==> src/rtl/apb_master_rw.sv <==
// APB3 master: turns a valid/ready read/write command stream into SETUP/ACCESS transfers.
// Optional build macro APBM_TIMEOUT_EN aborts an ACCESS phase stalled for TIMEOUT_CYCLES cycles.
module apb_master_rw #(
   parameter int ADDR_WIDTH     = 32,
   parameter int DATA_WIDTH     = 32,
   parameter int TIMEOUT_CYCLES = 16
) (
   input  logic                  pclk,
   input  logic                  reset,
   input  logic                  cmd_valid,
   output logic                  cmd_ready,
   input  logic                  cmd_write,
   input  logic [ADDR_WIDTH-1:0] cmd_addr,
   input  logic [DATA_WIDTH-1:0] cmd_wdata,
   output logic                  rsp_valid,
   output logic [DATA_WIDTH-1:0] rsp_rdata,
   output logic                  rsp_err,
   output logic                  psel,
   output logic                  penable,
   output logic                  pwrite,
   output logic [ADDR_WIDTH-1:0] paddr,
   output logic [DATA_WIDTH-1:0] pwdata,
   input  logic [DATA_WIDTH-1:0] prdata,
   input  logic                  pready,
   input  logic                  pslverr,
   output logic                  busy
);

   typedef enum logic [1:0] {
      ST_IDLE   = 2'b00,
      ST_SETUP  = 2'b01,
      ST_ACCESS = 2'b10
   } state_e;

   state_e                state_q, state_d;
   logic                  psel_q, psel_d;
   logic                  penable_q, penable_d;
   logic                  pwrite_q, pwrite_d;
   logic [ADDR_WIDTH-1:0] paddr_q, paddr_d;
   logic [DATA_WIDTH-1:0] pwdata_q, pwdata_d;
   logic                  rsp_valid_q, rsp_valid_d;
   logic [DATA_WIDTH-1:0] rsp_rdata_q, rsp_rdata_d;
   logic                  rsp_err_q, rsp_err_d;
   logic                  busy_q, busy_d;
   logic                  xfer_done_s;

   // Slave response is only meaningful in a fully qualified ACCESS cycle.
   assign xfer_done_s = (state_q == ST_ACCESS) && psel_q && penable_q && pready;
   assign cmd_ready   = (state_q == ST_IDLE) || ((state_q == ST_ACCESS) && pready);

`ifdef APBM_TIMEOUT_EN
   localparam logic [15:0] TMO_LAST = 16'(TIMEOUT_CYCLES - 1);
   logic [15:0] tmo_cnt_q, tmo_cnt_d;
   logic        tmo_abort_s;

   assign tmo_abort_s = (state_q == ST_ACCESS) && !pready && (tmo_cnt_q == TMO_LAST);

   // Stall counter: restarts on entry to ACCESS, counts cycles the slave holds pready low.
   always_comb begin
      tmo_cnt_d = tmo_cnt_q;
      if (state_q == ST_SETUP) begin
         tmo_cnt_d = 16'd0;
      end else if ((state_q == ST_ACCESS) && !pready) begin
         tmo_cnt_d = tmo_cnt_q + 16'd1;
      end else begin
         tmo_cnt_d = tmo_cnt_q;
      end
   end
`endif

   // Next-state and registered-output logic for the SETUP/ACCESS sequencer.
   always_comb begin
      state_d     = state_q;
      psel_d      = psel_q;
      penable_d   = penable_q;
      pwrite_d    = pwrite_q;
      paddr_d     = paddr_q;
      pwdata_d    = pwdata_q;
      rsp_valid_d = 1'b0;
      rsp_rdata_d = rsp_rdata_q;
      rsp_err_d   = rsp_err_q;
      case (state_q)
         ST_IDLE: begin
            if (cmd_valid) begin
               state_d   = ST_SETUP;
               psel_d    = 1'b1;
               penable_d = 1'b0;
               pwrite_d  = cmd_write;
               paddr_d   = cmd_addr;
               pwdata_d  = cmd_wdata;
            end else begin
               psel_d    = 1'b0;
               penable_d = 1'b0;
            end
         end
         ST_SETUP: begin
            state_d   = ST_ACCESS;
            psel_d    = 1'b1;
            penable_d = 1'b1;
         end
         ST_ACCESS: begin
            if (xfer_done_s) begin
               rsp_valid_d = 1'b1;
               rsp_err_d   = pslverr;
               rsp_rdata_d = pwrite_q ? {DATA_WIDTH{1'b0}} : prdata;
               // A command taken in the completing cycle goes straight to SETUP with psel held.
               if (cmd_valid) begin
                  state_d   = ST_SETUP;
                  psel_d    = 1'b1;
                  penable_d = 1'b0;
                  pwrite_d  = cmd_write;
                  paddr_d   = cmd_addr;
                  pwdata_d  = cmd_wdata;
               end else begin
                  state_d   = ST_IDLE;
                  psel_d    = 1'b0;
                  penable_d = 1'b0;
               end
`ifdef APBM_TIMEOUT_EN
            end else if (tmo_abort_s) begin
               state_d     = ST_IDLE;
               psel_d      = 1'b0;
               penable_d   = 1'b0;
               rsp_valid_d = 1'b1;
               rsp_err_d   = 1'b1;
               rsp_rdata_d = {DATA_WIDTH{1'b0}};
`endif
            end else begin
               state_d = ST_ACCESS;
            end
         end
         default: begin
            state_d   = ST_IDLE;
            psel_d    = 1'b0;
            penable_d = 1'b0;
         end
      endcase
      busy_d = (state_d != ST_IDLE);
   end

   // State and output registers with synchronous reset.
   always_ff @(posedge pclk) begin
      if (reset) begin
         state_q     <= ST_IDLE;
         psel_q      <= 1'b0;
         penable_q   <= 1'b0;
         pwrite_q    <= 1'b0;
         paddr_q     <= {ADDR_WIDTH{1'b0}};
         pwdata_q    <= {DATA_WIDTH{1'b0}};
         rsp_valid_q <= 1'b0;
         rsp_rdata_q <= {DATA_WIDTH{1'b0}};
         rsp_err_q   <= 1'b0;
         busy_q      <= 1'b0;
`ifdef APBM_TIMEOUT_EN
         tmo_cnt_q   <= 16'd0;
`endif
      end else begin
         state_q     <= state_d;
         psel_q      <= psel_d;
         penable_q   <= penable_d;
         pwrite_q    <= pwrite_d;
         paddr_q     <= paddr_d;
         pwdata_q    <= pwdata_d;
         rsp_valid_q <= rsp_valid_d;
         rsp_rdata_q <= rsp_rdata_d;
         rsp_err_q   <= rsp_err_d;
         busy_q      <= busy_d;
`ifdef APBM_TIMEOUT_EN
         tmo_cnt_q   <= tmo_cnt_d;
`endif
      end
   end

   assign psel      = psel_q;
   assign penable   = penable_q;
   assign pwrite    = pwrite_q;
   assign paddr     = paddr_q;
   assign pwdata    = pwdata_q;
   assign rsp_valid = rsp_valid_q;
   assign rsp_rdata = rsp_rdata_q;
   assign rsp_err   = rsp_err_q;
   assign busy      = busy_q;

endmodule

==> config.mk <==
export PLATFORM = asap7
export DESIGN_NAME = apb_master_rw
export DESIGN_NICKNAME = d
export VERILOG_FILES = /design/src/rtl/apb_master_rw.sv
export SDC_FILE = /design/constraint.sdc
export NUM_CORES = 1
export LEC_CHECK = 0
export BUFFER_PORTS_ARGS = -buffer_cell BUFx2_ASAP7_75t_R
export CORE_MARGIN = 0.5
export CORE_UTILIZATION = 35
export CORNER = BC
export CTS_BUF_LIST = BUFx4_ASAP7_75t_R
export DETAILED_ROUTE_END_ITERATION = 7
export HOLD_SLACK_MARGIN = 15.0
export PLACE_DENSITY = 0.6
export SLEW_MARGIN = 20
export SYNTH_ARGS = -nofsm -noshare
export SYNTH_HDL_FRONTEND = slang
export SYNTH_SLANG_ARGS = --single-unit
==> constraint.sdc <==
# times in ps, capacitances in fF
create_clock -name pclk -period 220 [get_ports pclk]
set_clock_uncertainty 15 [all_clocks]
set_input_delay 22 -clock pclk [delete_from_list [all_inputs] [get_ports pclk]]
set_output_delay 22 -clock pclk [all_outputs]
set_load 0.5 [all_outputs]
### Word level (Yosys, flattened, before mapping)

Cells that the tools add are included.

* bits in registers: 104
* bits of input ports: 102
* output and inout port bits: 103
* logic and storage cells: 45

* equality and inequality tests: 3
* multiplexer cells: 20
* bitwise gates (word level): 1
* reduce and logical (&&, ||, !) cells: 11

Operator list (count)
* 2-to-1 mux 32 bit: 5
* one-hot mux 32 bit (2 select lines): 2
* 2-to-1 mux 1 bit: 7
* one-hot mux 2 bit (3 select lines): 1
* logical AND 1 bit: 4
* 2-to-1 mux 2 bit: 2
* one-hot mux 1 bit (2 select lines): 2
* AND reduction 2 bit: 2
* nonzero test 2 bit: 2
* one-hot mux 1 bit (3 select lines): 1
* == test 2 x 1 -> 1 bit, second input constant: 1
* == test 2 bit, second input constant: 1
* zero test 2 bit: 1
* != test 2 bit, second input constant: 1
* OR reduction 2 bit: 1
* logical OR 1 bit: 1
* NOT 1 bit: 1

### Depth between registers and ports, before layout

Gate-level depths: netlist of the first run.

* depth after elaboration: 7
* depth in mapped cells: 6
* mapped depth without buffers: 4

### Least setup slack after synthesis of the first run

OpenSTA, ideal clock, no wires.

* kind: register -> register
* from: reg state_q[0]
* to: reg rsp_rdata_q[0], in the netlist rsp_rdata[0]
* library setup time: 6.9 ps
* arrival time: 158.0 ps
* required time: 198.1 ps
* setup slack: 40.1 ps
* cell stages (with the launch flop): 6
* path buffers: 1
* period minus slack after synthesis: 179.9 ps
* cells stage by stage: DFFHQNx1 -> INVx2 -> OR5x2 -> BUFx6f -> AND2x2 -> OA21x2

* cells in the longest elaborated chain, start to end: 5

RTL lines
* from (decl): line 35 `state_e state_q, state_d;`
* from (signal assigned): line 158 `state_q <= state_d;`
* == test 2 bit (*): line 48, 82
* logical AND 1 bit (3 in a row): line 48 `assign xfer_done_s = (state_q == ST_ACCESS) && psel_q && penable_q && pready;`
* AND reduction 2 bit (no line) (*)
* to (signal assigned): line 151 `rsp_rdata_q <= {DATA_WIDTH{1'b0}};`
* to (signal assigned): line 165 `rsp_rdata_q <= rsp_rdata_d;`
* to (decl): line 42 `logic [DATA_WIDTH-1:0] rsp_rdata_q, rsp_rdata_d;`

Every way passes the cells marked *; elsewhere a longest branch is shown, timed or not.
A chain may end at the register's enable or synchronous reset.

### Worst setup path after layout of the first run

* from: reg state_q[1]
* to: reg rsp_rdata_q[15], in the netlist rsp_rdata[15]

The elaborated chain is that of the path after synthesis.

==> results_dict.tcl, run 1 <==
set metrics [dict create \
    critical_path.cell_chain "BUFx3 -> INVx2 -> AND5x2 -> BUFx6f -> AND3x1 -> BUFx2 -> OA21x2 -> BUFx2" \
    drt-vias-per-instance 5.523 \
    launching_point_of_the_worst_reg2reg_path "state_q[1]" \
    timing.setup.critical_path_class "reg2reg" \
    timing.critical_path.required_ps 247 \
    final_core_utilization_pct 60.72 \
    nNetsFinal 1044 \
    p_switching_mw 0.3821 \
    drv_slew 0 \
    mostFrequentLayoutCell "BUFx2" \
    status "finished with violations" \
    pre_cts_slack_ps 20.07 \
    min_from "cmd_wdata[2]" \
    netlist_instances 422 \
    hpwl_um 956.4 \
    number_of_top_level_pins 205 \
    wirelength_mm 1.552 \
    global_route_wire_length_before_repair_mm 2.240 \
    internal-power_mw 1.069 \
    detail_route.drc_violations 0 \
    global_route.overflow_total 0 \
    num_rows 47 \
    synth_fa_ha_area_share_pct 0 \
    synth.net_count 524 \
    drive_above_1_share_pct 70.33 \
    hp-class "in2reg" \
    final-instance-count-excl-fill 1041 \
    cp_data_arrival_time_ps 242 \
    insertedDiodeCount 0 \
    leakage_nw 62.76 \
    mappedNetlistArea_sq_um 58.74 \
    cpMostUsedCell "BUFx2" \
    critical-path-max-stage-delay_ps 40 \
    timing.critical_path.buf_inv 5 \
    max-vdd-ir-drop_mv 4.603 \
    postSynth.topFlopCell "DFFHQNx1" \
    placed_cells 704 \
    ant_nets 0 \
    critPathCaptureType "flop" \
    clock_network_fraction_of_design_power_pct 25.6 \
    timing.critical_path.slowest_stage_cell "DFFHQNx1" \
    detailedRoute.firstPassIterationCount 4 \
    tightest_slew_ps 70.66 \
    cts_tree "done" \
    critical_path.startpoint "state_q[1]" \
    clk-insertion-delay-late_ps 50 \
    cell_count_of_the_worst_reg_to_reg_path 8 \
    chipWidth_um 13.96 \
    via_count 5749 \
    path_depth 8 \
    grt_max_degree 37 \
    ctsRootBufferMaster "BUFx4" \
    comb_power_share_pct 21.2 \
    post_synth_xor_area_fraction_pct 0 \
    worst_path_dominant_cell_family "buffers and inverters" \
    drt_iter0_drc 100 \
    fmax_mhz 4663 \
    area_growth_pct 69.30 \
    post-route-cell-area_sq_um 99.45 \
    fin_total_pwr_mw 1.451 \
    final_cell_mix "525 x BUFx2, 104 x DFFHQNx1, 101 x INVx1" \
    synth_async_sr_flop_share_pct 0 \
    cts_inserted_buffers 9 \
    die_h_um 13.96 \
    worstSetupStartpointType "flop" \
    path_max_fanout 34 \
    starting_utilization_of_the_core_area_pct 35.87 \
    numPortBuffers 204 \
    place.gp.congestion 0.5676 \
    clock_tree.buffer_depth 2 \
    setup_viol 0 \
    minimum_period_implied_by_the_final_worst_setup_slack_ps 214.5 \
    fp.coreArea_sq_um 163.8 \
    first_global_vias 5078 \
    simple_gate_area_share_of_the_yosys_netlist_pct 12.26 \
    synth-compound-area-share_pct 22.59 \
    max-slew-margin-rel_pct 77.92 \
    dieArea_sq_um 194.7 \
    clkSlewWorstSetupHoldPaths_ps 22 \
    violations "hold timing" \
    routedWlPerCell_um 1.491 \
    worstReg2RegEnd "rsp_rdata[15]" \
    gr-usage-all-layers_pct 8.930 \
    p_seq_share_pct 53.2 \
    hold_violations 3 \
    cts.sink_count 104 \
    synthesis.yosys.warnings 1 \
    min_period_over_period_pct 97.49 \
    hold-worst-slack_ps -8.793 \
    cts-htree-levels 3 \
    syn_avg_cell_area_sq_um 0.1392 \
    maxCapViolCount 0 \
    switching_share_pct 26.33 \
    layout_setup_ws_ps 5.532 \
    fin_setup_tns_ps 0 \
    power_density_mw_per_mm2 14590 \
    post_dp_cell_area_sq_um 74.56 \
    synth_comb_area_leader "compound AO/OA/AOI/OAI gates" \
    crit_path_capture "rsp_rdata[15]" \
    post_synthesis_cell_type_count 25 \
    setup.reg_to_reg.worst_slack_ps 6 \
    synth_seq_area_share_pct 51.63 \
    synth.ff_latch_count 104 \
]
## synth_stat cells (2+ instances only)
cell | instances | area (sq um)
AND2x2 | 35 | 3.062
AND3x1 | 32 | 2.799
AO22x1 | 35 | 4.593
AO22x2 | 30 | 4.374
BUFx12f | 3 | 0.7873
BUFx2 | 13 | 0.9477
BUFx3 | 5 | 0.4374
BUFx6f | 7 | 1.021
DFFHQNx1 | 104 | 30.33
INVx1 | 101 | 4.418
INVx2 | 2 | 0.1166
INVx3 | 3 | 0.2187
NAND2x1 | 2 | 0.1750
OA211x2 | 2 | 0.2333
OA21x2 | 35 | 3.572
OAI22x1 | 2 | 0.2916
OR2x2 | 3 | 0.2624
## flip-flops by register name, summed over array words and instances, names as in the netlist
| signal | count |
|---|---|
| penable | 1 |
| paddr | 32 |
| rsp_rdata | 32 |
| pwdata | 32 |
| rsp_valid | 1 |
| rsp_err | 1 |
| busy | 1 |
| psel | 1 |
| state_q | 2 |
| pwrite | 1 |
## repair_timing
| action | 4_1_cts | 5_1_grt |
|---|---|---|
| setup buffers | 0 | 0 |
| hold buffers | 147 | 174 |
| gates resized for setup | 0 | 0 |
| hold endpoints to repair | 103 | 103 |
## area by class of cell
cell class                      count  area, sq um
Tap cell                           94        2.741
Sequential cell                   104        30.33
Timing Repair Buffer              537        39.67
Clock buffer                        9       0.9185
Clock inverter                      7       0.5686
Fill cell                         812        64.33
Multi-Input combinational cell    184        20.47
Inverter                          106        4.753
## power groups by stage
stage	clock, mW	combinational (mW)	sequential [mW]
4_1_cts	0.378	0.255	0.772
5_1_grt	0.396	0.322	0.774
3_3_place_gp	0	0.190	0.800
6_report	0.371	0.308	0.772
2_1_floorplan	0	0.106	0.799
3_5_place_dp	0	0.191	0.800
## layer usage
metal	vias to the layer above	track usage [%]	wire (um)
M1	2392	-	-
M2	2879	18.94	557
M3	349	17.51	753
M4	129	3.170	146
M5	0	4.089	94
M6	0	0	0
M7	-	0	0
## worst min path at each step
stage                 to  slack (ps)  cells past startpoint
6_report       pwdata[2]          -9                      4
5_1_grt        paddr[30]         -11                      4
4_1_cts         paddr[2]         -35                      2
3_5_place_dp   pwdata[1]          21                      2
3_3_place_gp   paddr[17]          21                      2
2_1_floorplan  paddr[24]           9                      1
## logic make-up after synthesis
group | after synthesis
buffers and inverters | 134
flip-flops | 104
AND/OR/NAND/NOR | 78
AO/OA/AOI/OAI | 106
## tightest hold or removal path, cell delays in order
cell    delay (ps)
BUFx2           10
BUFx2           12
BUFx2           12
AO22x2          13
Note: power is estimated with default switching activity, not from simulation.
==> inputs of run 2 (changes only) <==
--- a/config.mk
+++ b/config.mk
@@ -5,14 +5,15 @@
 export SDC_FILE = /design/constraint.sdc
 export NUM_CORES = 1
 export LEC_CHECK = 0
+export ABC_AREA = 1
 export BUFFER_PORTS_ARGS = -buffer_cell BUFx2_ASAP7_75t_R
 export CORE_MARGIN = 0.5
-export CORE_UTILIZATION = 35
+export CORE_UTILIZATION = 53
 export CORNER = BC
 export CTS_BUF_LIST = BUFx4_ASAP7_75t_R
 export DETAILED_ROUTE_END_ITERATION = 7
 export HOLD_SLACK_MARGIN = 15.0
-export PLACE_DENSITY = 0.6
+export PLACE_DENSITY = 0.81
 export SLEW_MARGIN = 20
 export SYNTH_ARGS = -nofsm -noshare
 export SYNTH_HDL_FRONTEND = slang
==> run 2 against run 1 <==
  * The run now ends clean
  * Setup slack got worse by 2.1 ps
  * Sequential cell count unchanged
  * Wire length increased by 51%
  * Sequential power decreased by 0.9%
  * Global-route usage increased by 4.8 points
  * Hold slack improved by 16 ps
  * First-iteration DRC count increased by 22%
  * Area after synthesis increased by 28%
  * Synthesized cell count increased by 44%
  * Largest cell class unchanged
  * Highest routed layer unchanged
  * Fmax decreased by 0.99%
==> results_dict.tcl, run 2 <==
set metrics [dict create \
    global_route_wire_length_before_repair_mm 2.914 \
    starting_utilization_of_the_core_area_pct 54.82 \
    timing.critical_path.slowest_stage_cell "DFFHQNx2" \
    cts_inserted_buffers 9 \
    fmax_mhz 4617 \
    drive_above_1_share_pct 53.58 \
    leakage_nw 76.09 \
    post-synth-top-area-fraction_pct 40.29 \
    yosys-top-cells-area "DFFHQNx1 40%, AOI21x1 16%, OAI21x1 15%" \
    synth_commonest_cells "108 x INVx1, 104 x DFFHQNx1, 103 x AOI21x1" \
    worstReg2RegEnd "paddr[20]" \
    path_max_fanout 21 \
    insertedDiodeCount 0 \
    max-vdd-ir-drop_mv 7.031 \
    launching_point_of_the_worst_reg2reg_path "state_q[0]" \
    cp_data_arrival_time_ps 242 \
    setup.reg_to_reg.worst_slack_ps 3 \
    timing.critical_path.buf_inv 3 \
    area_growth_pct 60.50 \
    cts-htree-levels 3 \
    critical_path.startpoint "state_q[0]" \
    dieArea_sq_um 166.8 \
    synth.net_count 711 \
    cpMostUsedCell "AOI21x1" \
    m3_wirelength_mm 1.299 \
    synthesis.yosys.warnings 1 \
    drv_slew 0 \
    netlist_instances 609 \
    hp-class "in2reg" \
    post_synthesis_cell_type_count 17 \
    hold_violations 0 \
    place.gp.congestion 0.5781 \
    postSynth.topFlopCell "DFFHQNx1" \
    setup_viol 0 \
    status "finished, final reports clean" \
    worst_path_dominant_cell_family "buffers and inverters" \
    synth_top_area_cell "DFFHQNx1" \
    minimum_period_implied_by_the_final_worst_setup_slack_ps 216.6 \
    mappedNetlistArea_sq_um 75.26 \
    clock_tree.buffer_depth 2 \
    crit_path_capture "paddr[20]" \
    final_cell_mix "594 x BUFx2, 108 x INVx1, 103 x AOI21x1, 103 x DFFHQNx1, 99 x NAND2x1" \
    power_density_mw_per_mm2 13270 \
    die_h_um 12.92 \
    layout_setup_ws_ps 3.394 \
    internal-power_mw 1.104 \
    via_count 7944 \
    final_core_utilization_pct 87.98 \
    clkSlewWorstSetupHoldPaths_ps 22 \
    gr-usage-all-layers_pct 13.68 \
    maxCapViolCount 0 \
    ctsRootBufferMaster "BUFx4" \
    numPortBuffers 204 \
    cts.sink_count 104 \
    detail_route.wirelength.m2_um 667 \
    num-fill-cells 449 \
    path_depth 7 \
    p_switching_mw 0.4988 \
    highest-signal-layer "M5" \
    leading_cell_type_by_number_of_instances_after_synthesis "INVx1" \
    synth_seq_area_share_pct 40.29 \
    number_of_top_level_pins 205 \
    routedWlPerCell_um 1.843 \
    timing.setup.critical_path_class "reg2reg" \
    multiInputGateArea_sq_um 36.25 \
    ant_nets 0 \
    critical_path.cell_chain "NAND2x2 -> INVx1 -> AOI21x1 -> BUFx6f -> NAND2x1 -> BUFx2 -> AOI21x1" \
    comb_power_share_pct 30.0 \
    timing.critical_path.required_ps 245 \
    synth.ff_latch_count 104 \
    p_seq_share_pct 47.7 \
    wirelength_mm 2.346 \
    critPathCaptureType "flop" \
    global_route.overflow_total 0 \
    syn_avg_cell_area_sq_um 0.1236 \
    sequential_cell_area_sq_um 30.34 \
    fp.coreArea_sq_um 137.3 \
    drt_iter0_drc 122 \
    grt_max_degree 67 \
    cts_tree "done" \
    cts_setup_buffers 0 \
    critical-path-max-stage-delay_ps 56 \
    nNetsFinal 1285 \
    mostFrequentLayoutCell "BUFx2" \
    num_rows 43 \
    detailedRoute.firstPassIterationCount 4 \
    chipWidth_um 12.92 \
    switching_share_pct 31.12 \
    min_period_over_period_pct 98.46 \
    tightest_slew_ps 105.5 \
    drt-vias-per-instance 6.240 \
    cell_count_of_the_worst_reg_to_reg_path 7 \
    m4_wirelength_um 284 \
    synth_async_sr_flop_share_pct 0 \
    max-slew-margin-rel_pct 67.03 \
    detail_route.drc_violations 0 \
    first_global_vias 6515 \
    hpwl_mm 1.109 \
    pre_cts_slack_ps 20.27 \
    worstSetupStartpointType "flop" \
    clk-insertion-delay-late_ps 49 \
    clock_network_fraction_of_design_power_pct 22.3 \
]
run 2: cells by family after synthesis:
group	count (synthesis)	share of synthesized area (%)
AO/OA/AOI/OAI	203	31.40
buffers and inverters	160	11.70
flip-flops	104	40.29
AND/OR/NAND/NOR	142	16.60
run 2: cell type report:
cell class / count / share of cell area, %
timing repair buffer: 614 / 37.73
multi-input combinational: 345 / 30.01
sequential: 104 / 25.12
inverter: 109 / 3.959
tap: 86 / 2.076
clock buffer: 10 / 0.8449
clock inverter: 5 / 0.2655
run 2: metal layers:
layer | track usage [%] | vias to the layer above
M1 | - | 3055
M2 | 27.61 | 4093
M3 | 29.26 | 666
M4 | 4.992 | 130
M5 | 4.605 | 0
M6 | 0 | 0
M7 | 0 | -
run 2: power groups by stage:
stage | registers [mW] | clock network, mW | logic, mW
3_5_place_dp | 0.791 | 0 | 0.312
5_1_grt | 0.766 | 0.375 | 0.498
2_1_floorplan | 0.790 | 0 | 0.216
6_report | 0.765 | 0.357 | 0.481
4_1_cts | 0.763 | 0.355 | 0.387
3_3_place_gp | 0.791 | 0 | 0.309
run 2: worst min-delay path by stage:
stage                       start    endpoint  slack (ps)  cells past startpoint
floorplan                  pready   rsp_valid           8                      1
global placement     cmd_addr[18]   paddr[18]          25                      3
detailed placement    cmd_addr[2]    paddr[2]          25                      3
CTS                 cmd_wdata[29]  pwdata[29]         -29                      3
global route        cmd_wdata[29]  pwdata[29]           6                      6
finish              cmd_wdata[29]  pwdata[29]           7                      6
run 2: timing repair:
item / in CTS / in global routing
endpoints found under the setup margin: 0 / 10
hold buffers: 178 / 213
hold endpoints to repair: 101 / 101
resized for setup: 0 / 1
run 2: worst min-delay path, delay by kind of cell:
family	cells	cell delay [ps]
AOI/OAI and AO/OA	1	6
buffers and inverters	4	48
and+or+nand+nor	1	7
run 2: per-stage QoR:
step	TNS (ps)	std cells	total power, mW	hold WS, ps	cell area [sq um]
CTS	0	1060	1.504	-28.79	105.3
detailed placement	0	867	1.103	25.05	90.94
global route	-8.399	1273	1.639	5.798	120.8
global placement	0	867	1.099	24.61	90.94
finish	0	1273	1.603	7.213	120.8
floorplan	0	609	1.006	7.682	75.26
